## config.mk

```make
export PLATFORM = ihp-sg13g2
export DESIGN_NAME = pkt_dispatcher
export DESIGN_NICKNAME = d
export VERILOG_FILES = /design/src/rtl/pkt_dispatcher.sv
export SDC_FILE = /design/constraint.sdc
export NUM_CORES = 1
export LEC_CHECK = 0
export BUFFER_PORTS_ARGS = -buffer_cell sg13g2_buf_4
export CAP_MARGIN = 20
export CORE_AREA = 18 18 448 451
export CTS_BUF_LIST = sg13g2_buf_4
export CTS_CLUSTER_SIZE = 7
export DETAILED_ROUTE_END_ITERATION = 10
export DIE_AREA = 0 0 466 469
export HOLD_SLACK_MARGIN = 0.12
export SKIP_LAST_GASP = 1
export SYNTH_ARGS = -nofsm -noshare
export SYNTH_HDL_FRONTEND = slang
export SYNTH_SLANG_ARGS = --single-unit
```

## constraint.sdc

```tcl
create_clock -name clk -period 0.88 [get_ports clk]
set_clock_uncertainty 0.1 [all_clocks]
set_input_delay 0.044 -clock clk [delete_from_list [all_inputs] [get_ports clk]]
set_output_delay 0.044 -clock clk [all_outputs]
set_load 0.02 [all_outputs]
```

## src/rtl/pkt_dispatcher.sv

```systemverilog
// Packet-atomic 1-to-N dispatcher: round-robin pick at sop, locked to the engine until eop.
// Ports: clk/reset, i_data_in/i_valid_in/i_ready_out ingress, o_data_out/o_valid_out/o_ready_in
// engine side, cfg_enable_mask, o_busy, o_err_pulse, o_pkt_count, o_drop_count.
// Optional: define PKT_DISPATCH_STATS_EN to build the packet/drop counters (else tied to 0).
module pkt_dispatcher #(
  parameter int NOC_WIDTH = 600,
  parameter int NUM_OUT   = 4
) (
  input  logic                  clk,
  input  logic                  reset,
  input  logic [NOC_WIDTH-1:0]  i_data_in,
  input  logic                  i_valid_in,
  output logic                  i_ready_out,
  output logic [NOC_WIDTH-1:0]  o_data_out,
  output logic [NUM_OUT-1:0]    o_valid_out,
  input  logic [NUM_OUT-1:0]    o_ready_in,
  input  logic [NUM_OUT-1:0]    cfg_enable_mask,
  output logic                  o_busy,
  output logic                  o_err_pulse,
  output logic [NUM_OUT*32-1:0] o_pkt_count,
  output logic [15:0]           o_drop_count
);

  localparam int LW = NOC_WIDTH / 4;
  localparam int PW = $clog2(NUM_OUT);
  localparam logic [PW:0] NW = (PW+1)'(NUM_OUT);

  typedef enum logic {
    S_IDLE,
    S_BUSY
  } state_t;

  state_t r_state;
  state_t w_state_nxt;

  logic [PW-1:0] r_sel;
  logic [PW-1:0] w_sel_nxt;
  logic [PW-1:0] r_rr;
  logic [PW-1:0] w_rr_nxt;
  logic [PW-1:0] w_tgt;
  logic [PW-1:0] w_tgt_inc;
  logic [PW:0]   w_idx;

  logic r_err;
  logic w_err_nxt;
  logic w_sop;
  logic w_eop;
  logic w_found;
  logic w_ready;
  logic w_drop;

  logic [NUM_OUT-1:0] w_elig;
  logic [NUM_OUT-1:0] w_valid;

  assign o_data_out = i_data_in;

  always_comb begin
    w_sop = 1'b0;
    w_eop = 1'b0;
    for (int l = 0; l < 4; l++) begin
      w_sop = w_sop | (i_data_in[(l+1)*LW-1] & i_data_in[(l+1)*LW-2]);
      w_eop = w_eop | (i_data_in[(l+1)*LW-1] & i_data_in[(l+1)*LW-3]);
    end
  end

  // Rotating-priority search starting at r_rr, wrapping modulo NUM_OUT.
  always_comb begin
    w_elig  = cfg_enable_mask & o_ready_in;
    w_found = 1'b0;
    w_tgt   = '0;
    w_idx   = '0;
    for (int i = 0; i < NUM_OUT; i++) begin
      w_idx = {1'b0, r_rr} + (PW+1)'(i);
      if (w_idx >= NW) w_idx = w_idx - NW;
      if (!w_found && w_elig[w_idx[PW-1:0]]) begin
        w_found = 1'b1;
        w_tgt   = w_idx[PW-1:0];
      end
    end
    w_idx = {1'b0, w_tgt} + (PW+1)'(1);
    if (w_idx >= NW) w_idx = '0;
    w_tgt_inc = w_idx[PW-1:0];
  end

  always_comb begin
    w_state_nxt = r_state;
    w_sel_nxt   = r_sel;
    w_rr_nxt    = r_rr;
    w_err_nxt   = 1'b0;
    w_ready     = 1'b0;
    w_valid     = '0;
    w_drop      = 1'b0;
    unique case (r_state)
      S_IDLE: begin
        if (w_sop) begin
          if (w_found) begin
            w_ready        = 1'b1;
            w_valid[w_tgt] = i_valid_in;
            if (i_valid_in) begin
              w_sel_nxt = w_tgt;
              w_rr_nxt  = w_tgt_inc;
              if (!w_eop) w_state_nxt = S_BUSY;
            end
          end
        end else begin
          w_ready = 1'b1;
          if (i_valid_in) begin
            w_drop    = 1'b1;
            w_err_nxt = 1'b1;
          end
        end
      end
      S_BUSY: begin
        w_ready        = o_ready_in[r_sel];
        w_valid[r_sel] = i_valid_in;
        if (i_valid_in && w_ready) begin
          if (w_eop) w_state_nxt = S_IDLE;
          // sop inside a packet: forwarded anyway, flagged as missing eop
          if (w_sop) w_err_nxt = 1'b1;
        end
      end
      default: begin
        w_state_nxt = S_IDLE;
      end
    endcase
  end

  always_ff @(posedge clk or posedge reset) begin
    if (reset) begin
      r_state <= S_IDLE;
      r_sel   <= '0;
      r_rr    <= '0;
      r_err   <= 1'b0;
    end else begin
      r_state <= w_state_nxt;
      r_sel   <= w_sel_nxt;
      r_rr    <= w_rr_nxt;
      r_err   <= w_err_nxt;
    end
  end

  // Handshake is forced idle while reset is held so nothing leaks out.
  assign i_ready_out = w_ready & ~reset;
  assign o_valid_out = reset ? '0 : w_valid;
  assign o_busy      = (r_state == S_BUSY);
  assign o_err_pulse = r_err;

`ifdef PKT_DISPATCH_STATS_EN
  logic [31:0]   r_pkt_cnt [NUM_OUT];
  logic [15:0]   r_drop_cnt;
  logic          w_xfer;
  logic          w_done;
  logic [PW-1:0] w_done_idx;

  assign w_xfer = i_valid_in & i_ready_out;
  assign w_done = w_xfer & w_eop &
                  ((r_state == S_BUSY) | w_sop);
  assign w_done_idx = (r_state == S_BUSY) ? r_sel : w_tgt;

  always_ff @(posedge clk or posedge reset) begin
    if (reset) begin
      for (int k = 0; k < NUM_OUT; k++) r_pkt_cnt[k] <= '0;
      r_drop_cnt <= '0;
    end else begin
      if (w_done)
        r_pkt_cnt[w_done_idx] <= r_pkt_cnt[w_done_idx] + 32'd1;
      if (w_drop && (r_drop_cnt != 16'hFFFF))
        r_drop_cnt <= r_drop_cnt + 16'd1;
    end
  end

  for (genvar k = 0; k < NUM_OUT; k++) begin : g_cnt
    assign o_pkt_count[32*k +: 32] = r_pkt_cnt[k];
  end
  assign o_drop_count = r_drop_cnt;
`else
  assign o_pkt_count  = '0;
  assign o_drop_count = '0;
`endif

endmodule

```

==> results of run 1 <==
-- state kept, by name (all words and copies together) (netlist names) --
signal,cells
r_sel,2
r_rr,2
o_busy,1
o_err_pulse,1
-- logic make-up (layout without fill, tap and decap cells) --
logic type	Yosys count	after routing	synth area share, %
buffers and inverters	753	292	86.2
xor gates and xnor gates	1	1	0.229
muxes	1	1	0.602
DFF	6	6	4.64
AOI/OAI and AO/OA	22	22	3.81
and+or+nand+nor	31	31	4.36
other	1	161	0.115
-- synth_stat cells --
| cell | instances |
|---|---|
| xnor2_1 | 1 |
| a21oi_1 | 5 |
| and2_1 | 3 |
| or3_1 | 2 |
| nand2_1 | 12 |
| inv_1 | 8 |
| buf_1 | 744 |
| a221oi_1 | 2 |
| nand3b_1 | 2 |
| nor2_1 | 2 |
| mux4_1 | 1 |
| nor2b_1 | 1 |
| nand3_1 | 3 |
| buf_4 | 1 |
| a21o_1 | 3 |
| tielo | 1 |
| dfrbpq_1 | 6 |
| nand4_1 | 3 |
| o21ai_1 | 5 |
| nor3_1 | 3 |
| a21oi_2 | 2 |
| a22oi_1 | 5 |
-- cells in the final DEF, fill, tap and decap left out --
cell type,count
buf_4,43
inv_1,7
or3_1,2
buf_8,5
a21oi_1,3
nor3_2,1
a22oi_1,5
antennanp,17
nand3_1,3
and2_1,3
o21ai_1,5
nor2b_1,1
nand2_1,11
tielo,144
nand3b_1,2
dfrbpq_1,4
dfrbpq_2,2
nor3_1,2
nor2_2,1
a21o_1,3
nand4_1,3
buf_1,29
buf_2,4
a21oi_2,4
xnor2_1,1
mux4_1,1
nor2_1,1
nand2_2,1
inv_2,1
a221oi_1,2
inv_4,1
dlygate4sd3_1,202
-- critical path: cells and delay by family, from the launching register on --
kind,cells,cell delay [ns]
AO/OA/AOI/OAI,3,0.42
buffers and inverters,2,0.13
flip-flops,1,0.21
AND/OR/NAND/NOR,1,0.20
-- path summary, 6_finish.rpt --
check | from | endpoint | slack [ns] | depth (start not counted)
max | r_rr[0] | o_valid_out[3] | -0.39 | 6
min | i_data_in[536] | o_data_out[536] | -0.009 | 0
max reg2reg | r_rr[0] | r_rr[1] | -0.26 | 6
min reg2reg | r_rr[1] | r_rr[1] | 0.29 | 3
max in group asynchronous | reset | o_busy | 0.49 | 2
min in group asynchronous | reset | r_rr[0] | 0.17 | 2
-- report_power, final --
group          switching [mW]  internal (mW)  total [mW]
combinational            1.34          0.917        2.25
sequential             0.0631          0.529       0.592
clock                  0.0719          0.128       0.211
total                    1.47           1.57        3.06
-- per-layer routing --
layer   global-route usage (%)  up-vias
Metal1                       -      989
Metal2                    24.7     1976
Metal3                    17.8      286
Metal4                    1.51       82
Metal5                   0.332        -
-- what timing repair did --
item	in CTS	in global routing
setup buffers	3	2
endpoints found under the setup margin	11	12
gates cloned	0	0
endpoints found under the hold margin	588	487
pin swaps	7	4
resized for setup	9	3
hold buffers	101	101
-- through the flow --
step	TNS, ns	instance area [um2]	instances
final	-2.60	6370	514
after global routing	-3.11	6360	511
after CTS	-2.49	4620	395
after detailed placement	-3.86	2840	287
after global placement	-3.75	2840	287
after floorplan	-0.198	7380	958
-- layout make-up --
type                       count  area share [%]
inverter                       8           0.797
clock buffer                   3           0.683
antenna                       17            1.45
timing repair buffer         280            66.6
sequential                     6            4.67
multi-input combinational     55            9.34
tie                          144            16.4
clock inverter                 1          0.0854
==> flow_summary_export.csv, run 1 <==
group,metric,value,unit
critical_path,cp_data_arrival_time,1.13,ns
cells_and_area,drive_above_1_share,12.7,%
routing,vias_per_cell,6.48,
floorplan,rows,114,
global_route,grt_max_degree,9,
sta,rsz0062_at_grt,"true",
floorplan,core_area,185000,um2
global_route,grt_pass1_vias,2705,
floorplan,start_util,3.42,%
sta,relSlewSlack,88.1,%
pwr,irDropWorstVdd,11.3,mV
yosys,synth_area,6330,um2
critical_path,crit_path_max_incr_delay,0.21,ns
pwr,p_per_area,479,nW/um2
floorplan,ios,1362,
yosys,synth_top_area_cell,"buf_1",
place,place_congestion,0.854,
yosys,synth.avg_cell_area,7.77,um2
pwr,leakage,11200,nW
cts,clk_latency,0.17,ns
cells_and_area,register_area,298,um2
floorplan,die_x,466,um
sta,maxSlewViolCount,0,
sta,period_share,144,%
sta,max_slew.worst_pin.slew,0.298,ns
routing,highest_layer,"Metal5",
critical_path,start_kind,"register",
critical_path,cpMaxStageDelayCell,"dfrbpq_2",
cts,clkSinkCount,6,
cts,cts_root_buffer,"buf_4",
critical_path,path_class,"register to primary output",
routing,drtIter0Drc,347,
sta,timing.final.ws_setup,-0.390,ns
critical_path,cp_cell_sequence,"inv_4, a221oi_1, o21ai_1, or3_1, a21oi_2, buf_8",
sta,hold_violations,380,
global_route,grt_pass1_wl,199000,um
yosys,yosysUniqueCellTypes,22,
routing,wirelength,193000,um
yosys,ys_seq_area_share,4.64,%
yosys,synth_warnings,1,
global_route,overflow,0,
cells_and_area,area_growth,0.717,%
floorplan,die_h,469,um
run_status,status,"finished, violations left",
cells_and_area,multi_input_area,595,um2
yosys,synth_area_leaders,"buf_1, dfrbpq_1, nand2_1, a22oi_1, a21oi_1",
cells_and_area,fin_util,3.44,%
yosys,synth_top_area_share,85.3,%
routing,wire_per_inst,376,um
cells_and_area,nFillCells,14500,
sta,setup_viol,11,
place,io_buffers,41,
place,place_ws,-0.420,ns
routing,dr_wl_metal3,88000,um
cts,clk_pin_slew,0.03,ns
routing,routed-wl-metal4,6830,um
routing,drt-metal2-wl,97200,um
floorplan,taps,0,
critical_path,path_max_fanout,5,
sta,drv_fanout,0,
run_status,violations,"negative hold slack, negative setup slack",
global_route,grt_use_total,10.9,%
yosys,synth_seq_cells,6,
pwr,finalPower,3.06,mW
critical_path,crit_path_end_kind,"primary output",
floorplan,die_area,219000,um2
cells_and_area,finalNetCount,1109,
place,dp_hpwl,186000,um
critical_path,crit_required,0.74,ns
sta,fmax,788,MHz
yosys,synth_cells,815,
cts,cts_tree,"built",
sta,hold_slack,-0.00934,ns
cts,clk_path_buf_depth,2,
sta,fin_crit,1.27,ns
routing,vias,3333,
routing,route.detailed.drc,0,
cts,cts-buffers-inserted,3,
cts,htreeDepth,1,
job,cap_violations,0,
routing,drtAntennaViolNets,0,
routing,dr.pass1.iters,4,
min_path,min_path_type,"input port to primary output",
global_route,antenna_found_initial,51,
Note: power is estimated with default switching activity, not from simulation.
==> run 2, diff against run 1 <==
--- a/config.mk
+++ b/config.mk
@@ -7,11 +7,11 @@
 export LEC_CHECK = 0
 export BUFFER_PORTS_ARGS = -buffer_cell sg13g2_buf_4
 export CAP_MARGIN = 20
-export CORE_AREA = 18 18 448 451
+export CORE_AREA = 18 18 451 454
 export CTS_BUF_LIST = sg13g2_buf_4
 export CTS_CLUSTER_SIZE = 7
 export DETAILED_ROUTE_END_ITERATION = 10
-export DIE_AREA = 0 0 466 469
+export DIE_AREA = 0 0 469 472
 export HOLD_SLACK_MARGIN = 0.12
 export SKIP_LAST_GASP = 1
 export SYNTH_ARGS = -nofsm -noshare
==> constraint.sdc (replaced) <==
create_clock -name clk -period 1.2 [get_ports clk]
set_clock_uncertainty 0.1 [all_clocks]
set_input_delay 0.06 -clock clk [delete_from_list [all_inputs] [get_ports clk]]
set_output_delay 0.06 -clock clk [all_outputs]
set_load 0.02 [all_outputs]
==> run 2 against run 1 <==
The flow finishes with violations (negative setup slack). Routed wire length decreased by 2.2%. Critical endpoint unchanged. Utilization decreased by 0.20 points. Worst hold slack improved by 0.032 ns. Critical path depth unchanged. Cell count decreased by 5.8%. Die area increased by 1.3%. Clock-buffer cell count unchanged.
==> flow_summary_export.csv, run 2 (synthesis gave the netlist of run 1 again) <==
group,metric,value,unit
routing,vias_per_cell,6.52,
sta,maxSlewViolCount,0,
pwr,leakage,11400,nW
routing,dr_wl_metal3,85500,um
cells_and_area,final_cell_mix,"dlygate4sd3_1, tielo, buf_4",
sta,max_slew.worst_pin.slew,0.256,ns
critical_path,path_class,"register to primary output",
global_route,overflow,0,
global_route,grt_use_total,10.6,%
cts,clk_latency,0.16,ns
routing,wire_per_inst,390,um
floorplan,taps,0,
cts,clk_pin_slew,0.03,ns
cells_and_area,reg_top3,"r_rr x2, r_sel x2",
critical_path,r2r_setup_slack,0.09,ns
critical_path,r2r-end,"o_busy",
global_route,grt_max_degree,9,
global_route,antenna_found_initial,46,
cts,clk_path_buf_depth,2,
routing,dr.pass1.iters,4,
routing,drtIter0Drc,274,
routing,highest_layer,"Metal5",
job,cap_violations,0,
place,place_ws,0.0220,ns
routing,drt-metal2-wl,97000,um
cells_and_area,instances_no_fill,484,
floorplan,ios,1362,
floorplan,die_x,469,um
global_route,grt_pass1_wl,195000,um
sta,drv_fanout,0,
sta,fmax,818,MHz
floorplan,die_h,472,um
place,post-place-cells,259,
critical_path,crit_path_end_kind,"primary output",
cells_and_area,drive_above_1_share,11.0,%
cells_and_area,area_growth,-3.64,%
place,io_buffers,41,
run_status,violations,"negative setup slack",
cells_and_area,nFillCells,14700,
sta,fin_tns_setup,-0.0680,ns
critical_path,start_kind,"register",
cts,cts-buffers-inserted,3,
cells_and_area,finalNetCount,1084,
critical_path,path_max_fanout,5,
cells_and_area,mostFrequentLayoutCell,"dlygate4sd3_1",
floorplan,die_area,221000,um2
place,dp_hpwl,182000,um
min_path,min-delay-start,"i_data_in[593]",
routing,drtAntennaViolNets,0,
routing,vias,3158,
routing,routed-wl-metal4,5240,um
pwr,p_per_area,347,nW/um2
pwr,finalPower,2.11,mW
routing,wirelength,189000,um
sta,setup_viol,5,
min_path,hold_end,"o_data_out[593]",
run_status,status,"finished, violations left",
routing,route.detailed.drc,0,
critical_path,cp_data_arrival_time,1.06,ns
sta,hold_violations,0,
sta,period_share,102,%
sta,relSlewSlack,89.8,%
critical_path,r2r_start,"r_sel[0]",
min_path,min_path_type,"input port to primary output",
sta,rsz0062_at_grt,"true",
floorplan,core_area,188000,um2
floorplan,start_util,3.37,%
cells_and_area,fin_util,3.24,%
sta,timing.final.ws_setup,-0.0231,ns
cts,htreeDepth,1,
pwr,irDropWorstVdd,2.51,mV
sta,fin_crit,1.22,ns
cts,cts_tree,"built",
floorplan,rows,115,
cts,clkSinkCount,6,
global_route,grt_pass1_vias,2500,
critical_path,r2r_cells,6,
cts,cts_root_buffer,"buf_4",
min_path,whs_path_depth,0,
critical_path,crit_required,1.04,ns
place,place_congestion,0.859,
run 2: cell types whose count changed in the layout (fill, tap and decap cells not counted), sizes merged:
| cell | delta |
|---|---|
| antennanp | -4 |
| buf | -25 |
| inv | -1 |
run 2: what timing repair did:
action                     CTS  global route
setup buffers                4             3
hold buffers               101           101
setup endpoints to repair    5             5
hold endpoints to repair   590           489
pin swaps                    8             6
resized for setup            7             3
run 2: how the worst max path moves through the flow:
stage / cells after the start / startpoint / endpoint
floorplan: 5 / o_busy / o_valid_out[0]
global placement: 7 / cfg_enable_mask[0] / o_valid_out[2]
detailed placement: 6 / r_rr[0] / o_valid_out[2]
CTS: 6 / r_rr[0] / o_valid_out[3]
global route: 6 / r_rr[0] / o_valid_out[1]
finish: 6 / r_rr[0] / o_valid_out[3]
run 2: cell type report:
class	instances	area [um2]	area share (%)
Multi-Input combinational cell	55	584	9.58
Timing Repair Buffer	255	4010	65.7
Sequential cell	6	298	4.88
Antenna cell	13	70.8	1.16
Clock buffer	3	43.5	0.714
Tie cell	144	1050	17.1
Inverter	8	49.0	0.803
run 2: where the power goes:
part / internal, mW / switching, mW
combinational: 0.604 / 0.913
clock: 0.0910 / 0.0494
sequential: 0.389 / 0.0574
total: 1.08 / 1.02
run 2: through the flow:
step / cell area [um2] / hold WS (ns)
global route: 6090 / 0.0373
finish: 6100 / 0.0229
floorplan: 7370 / 0.0514
global placement: 2580 / 0.0201
detailed placement: 2580 / 0.0201
CTS: 4340 / 0.0276
run 2: worst max-delay path: stages (launching register included):
cell and delay, ns:
dfrbpq_2 0.20, inv_4 0.03, a221oi_1 0.14, o21ai_1 0.17
or3_1 0.19, a21oi_2 0.08, buf_8 0.09
run 2: routing by layer:
layer	track usage (%)	up-vias
Metal1	-	935
Metal2	25.2	1870
Metal3	17.2	258
Metal4	0.211	95
Metal5	0.366	-
==> run 3, diff against run 2 <==
--- a/config.mk
+++ b/config.mk
@@ -13,6 +13,7 @@
 export DETAILED_ROUTE_END_ITERATION = 10
 export DIE_AREA = 0 0 469 472
 export HOLD_SLACK_MARGIN = 0.12
+export MAX_ROUTING_LAYER = Metal4
 export SKIP_LAST_GASP = 1
 export SYNTH_ARGS = -nofsm -noshare
 export SYNTH_HDL_FRONTEND = slang
==> run 3 against run 2 <==
The run still ends with negative setup slack unresolved. Die area stayed put. Sequential share of layout area fell by 0.18 points. Sequential power increased by 1%. Non-clock buffer count fell by 1.
==> flow_summary_export.csv, run 3 (synthesis gave the netlist of run 1 again) <==
group,metric,value,unit
run_status,status,"finished, violations left",
run_status,violations,"negative setup slack",
critical_path,crit_path_max_incr_delay,0.20,ns
routing,dr.pass1.iters,4,
job,cap_violations,0,
pwr,p_per_area,334,nW/um2
floorplan,die_area,221000,um2
critical_path,path_class,"register to primary output",
sta,max_slew.worst_pin.slew,0.231,ns
cells_and_area,instances_no_fill,528,
floorplan,start_util,3.37,%
cells_and_area,reg_top3,"r_rr x2, r_sel x2",
cts,clkSinkCount,6,
routing,route.detailed.drc,0,
cts,cts_root_buffer,"buf_4",
cells_and_area,finalNetCount,1083,
min_path,hold_end,"o_data_out[593]",
routing,drtAntennaViolNets,0,
routing,wire_per_inst,358,um
pwr,leakage,11400,nW
critical_path,r2r-end,"r_rr[1]",
pwr,clockPowerShare,7.3,%
critical_path,cpMaxStageDelayCell,"dfrbpq_2",
place,post-place-cells,259,
cells_and_area,final_cell_mix,"dlygate4sd3_1, tielo, buf_4",
floorplan,ios,1362,
pwr,internal_power,1.08,mW
sta,drv_fanout,0,
place,place_congestion,1.11,
global_route,grt_pass1_wl,199000,um
place,dp_hpwl,182000,um
global_route,grt_max_degree,9,
cells_and_area,area_growth,0.115,%
cts,clk_pin_slew,0.03,ns
cts,cts_tree,"built",
place,place_ws,0.0274,ns
global_route,antenna_found_initial,58,
min_path,whs_path_depth,0,
sta,fin_tns_setup,-0.205,ns
pwr,p_sw,1.02,mW
sta,setup_viol,5,
global_route,grt_pass1_vias,2872,
sta,rsz0062_at_grt,"true",
routing,vias_per_cell,6.62,
floorplan,core_area,188000,um2
critical_path,cp_cell_sequence,"nor2b_2, o21ai_1, buf_1, a21oi_1, nand3b_1, a21oi_2, buf_8",
cts,clk_latency,0.16,ns
routing,vias,3495,
critical_path,cp_data_arrival_time,1.10,ns
place,dpl_cell_area,2580,um2
critical_path,start_kind,"register",
pwr,p_comb_share,71.4,%
sta,hold_violations,0,
sta,maxSlewViolCount,0,
place,io_buffers,41,
global_route,overflow,0,
floorplan,rows,115,
routing,routed-wl-metal4,2870,um
min_path,min_path_type,"input port to primary output",
critical_path,cp_num_buf_inv,2,
critical_path,r2r_start,"r_rr[0]",
critical_path,crit_path_end_kind,"primary output",
critical_path,r2r_cells,6,
floorplan,die_h,472,um
sta,fin_crit,1.26,ns
floorplan,die_x,469,um
critical_path,crit_required,1.04,ns
sta,timing.final.ws_setup,-0.0615,ns
cells_and_area,mostFrequentLayoutCell,"dlygate4sd3_1",
critical_path,path_max_fanout,3,
routing,drtIter0Drc,334,
critical_path,r2r_setup_slack,0.08,ns
pwr,irDropWorstVdd,2.69,mV
cts,clk_path_buf_depth,2,
pwr,sw_frac_of_total,48.4,%
cells_and_area,drive_above_1_share,11.3,%
cells_and_area,fin_area,6340,um2
routing,dr_wl_metal3,86800,um
sta,fmax,793,MHz
routing,drt-metal2-wl,99300,um
critical_path,cp_top_family,"compound AO/OA/AOI/OAI gates",
cts,htreeDepth,1,
routing,wirelength,189000,um
sta,relSlewSlack,90.8,%
floorplan,taps,0,
min_path,min-delay-start,"i_data_in[593]",
cts,cts-buffers-inserted,3,
sta,period_share,105,%
cells_and_area,nFillCells,14700,
pwr,pwr-share-seq,21.4,%
global_route,grt_use_total,14.6,%
-- run 3: cell count changes in the layout (fill, tap and decap cells not counted), sizes merged --
cell | before | now
antennanp | 13 | 58
buf | 56 | 55
-- run 3: stage by stage --
stage / hold WS, ns / util [%] / power (mW)
after CTS: 0.0276 / 2.30 / 1.59
after detailed placement: 0.0201 / 1.37 / 1.07
final: 0.0229 / 3.37 / 2.12
after global placement: 0.0201 / 1.37 / 1.06
after floorplan: 0.0514 / - / 1.94
after global routing: 0.0373 / 3.37 / 2.18
-- run 3: what timing repair did --
action,4_1_cts,5_1_grt
setup endpoints to repair,5,6
hold buffers,101,101
pin swaps,6,6
hold endpoints to repair,590,489
setup buffers,4,3
resized for setup,5,5
-- run 3: worst max path at each step --
| stage | from | end | cells after the start |
|---|---|---|---|
| global placement | cfg_enable_mask[0] | o_valid_out[2] | 7 |
| global route | r_rr[0] | o_valid_out[0] | 6 |
| floorplan | o_busy | o_valid_out[0] | 5 |
| finish | r_rr[0] | o_valid_out[2] | 7 |
| CTS | r_rr[0] | o_valid_out[1] | 6 |
| detailed placement | o_ready_in[0] | o_valid_out[2] | 7 |
-- run 3: power by group through the flow --
stage          clock network, mW  logic [mW]  registers, mW
2_1_floorplan                  0        1.50          0.442
3_3_place_gp                   0       0.625          0.436
3_5_place_dp                   0       0.628          0.437
4_1_cts                    0.143        1.01          0.439
5_1_grt                    0.152        1.58          0.454
6_report                   0.154        1.51          0.452
-- run 3: final cells by class --
type                            count  area [um2]  share of cell area (%)
Antenna cell                       58         316                    4.98
Clock buffer                        3        43.5                   0.687
Inverter                            8        45.4                   0.716
Sequential cell                     6         298                    4.70
Multi-Input combinational cell     55         586                    9.25
Tie cell                          144        1050                    16.5
Timing Repair Buffer              254        4000                    63.2
-- run 3: worst register-to-register path, stage delays in order, from the launching register on --
cell      delay, ns
dfrbpq_2       0.20
inv_2          0.04
a221oi_1       0.17
o21ai_1        0.17
buf_1          0.13
xnor2_1        0.11
o21ai_1        0.08
-- run 3: per-layer routing --
layer   vias to the layer above  global-route usage (%)  share of wire, %
Metal5                        -                       -                 0
Metal4                        0                   0.324               1.5
Metal3                      137                    17.6                46
Metal1                      979                       -                 -
Metal2                     2379                    25.2                53
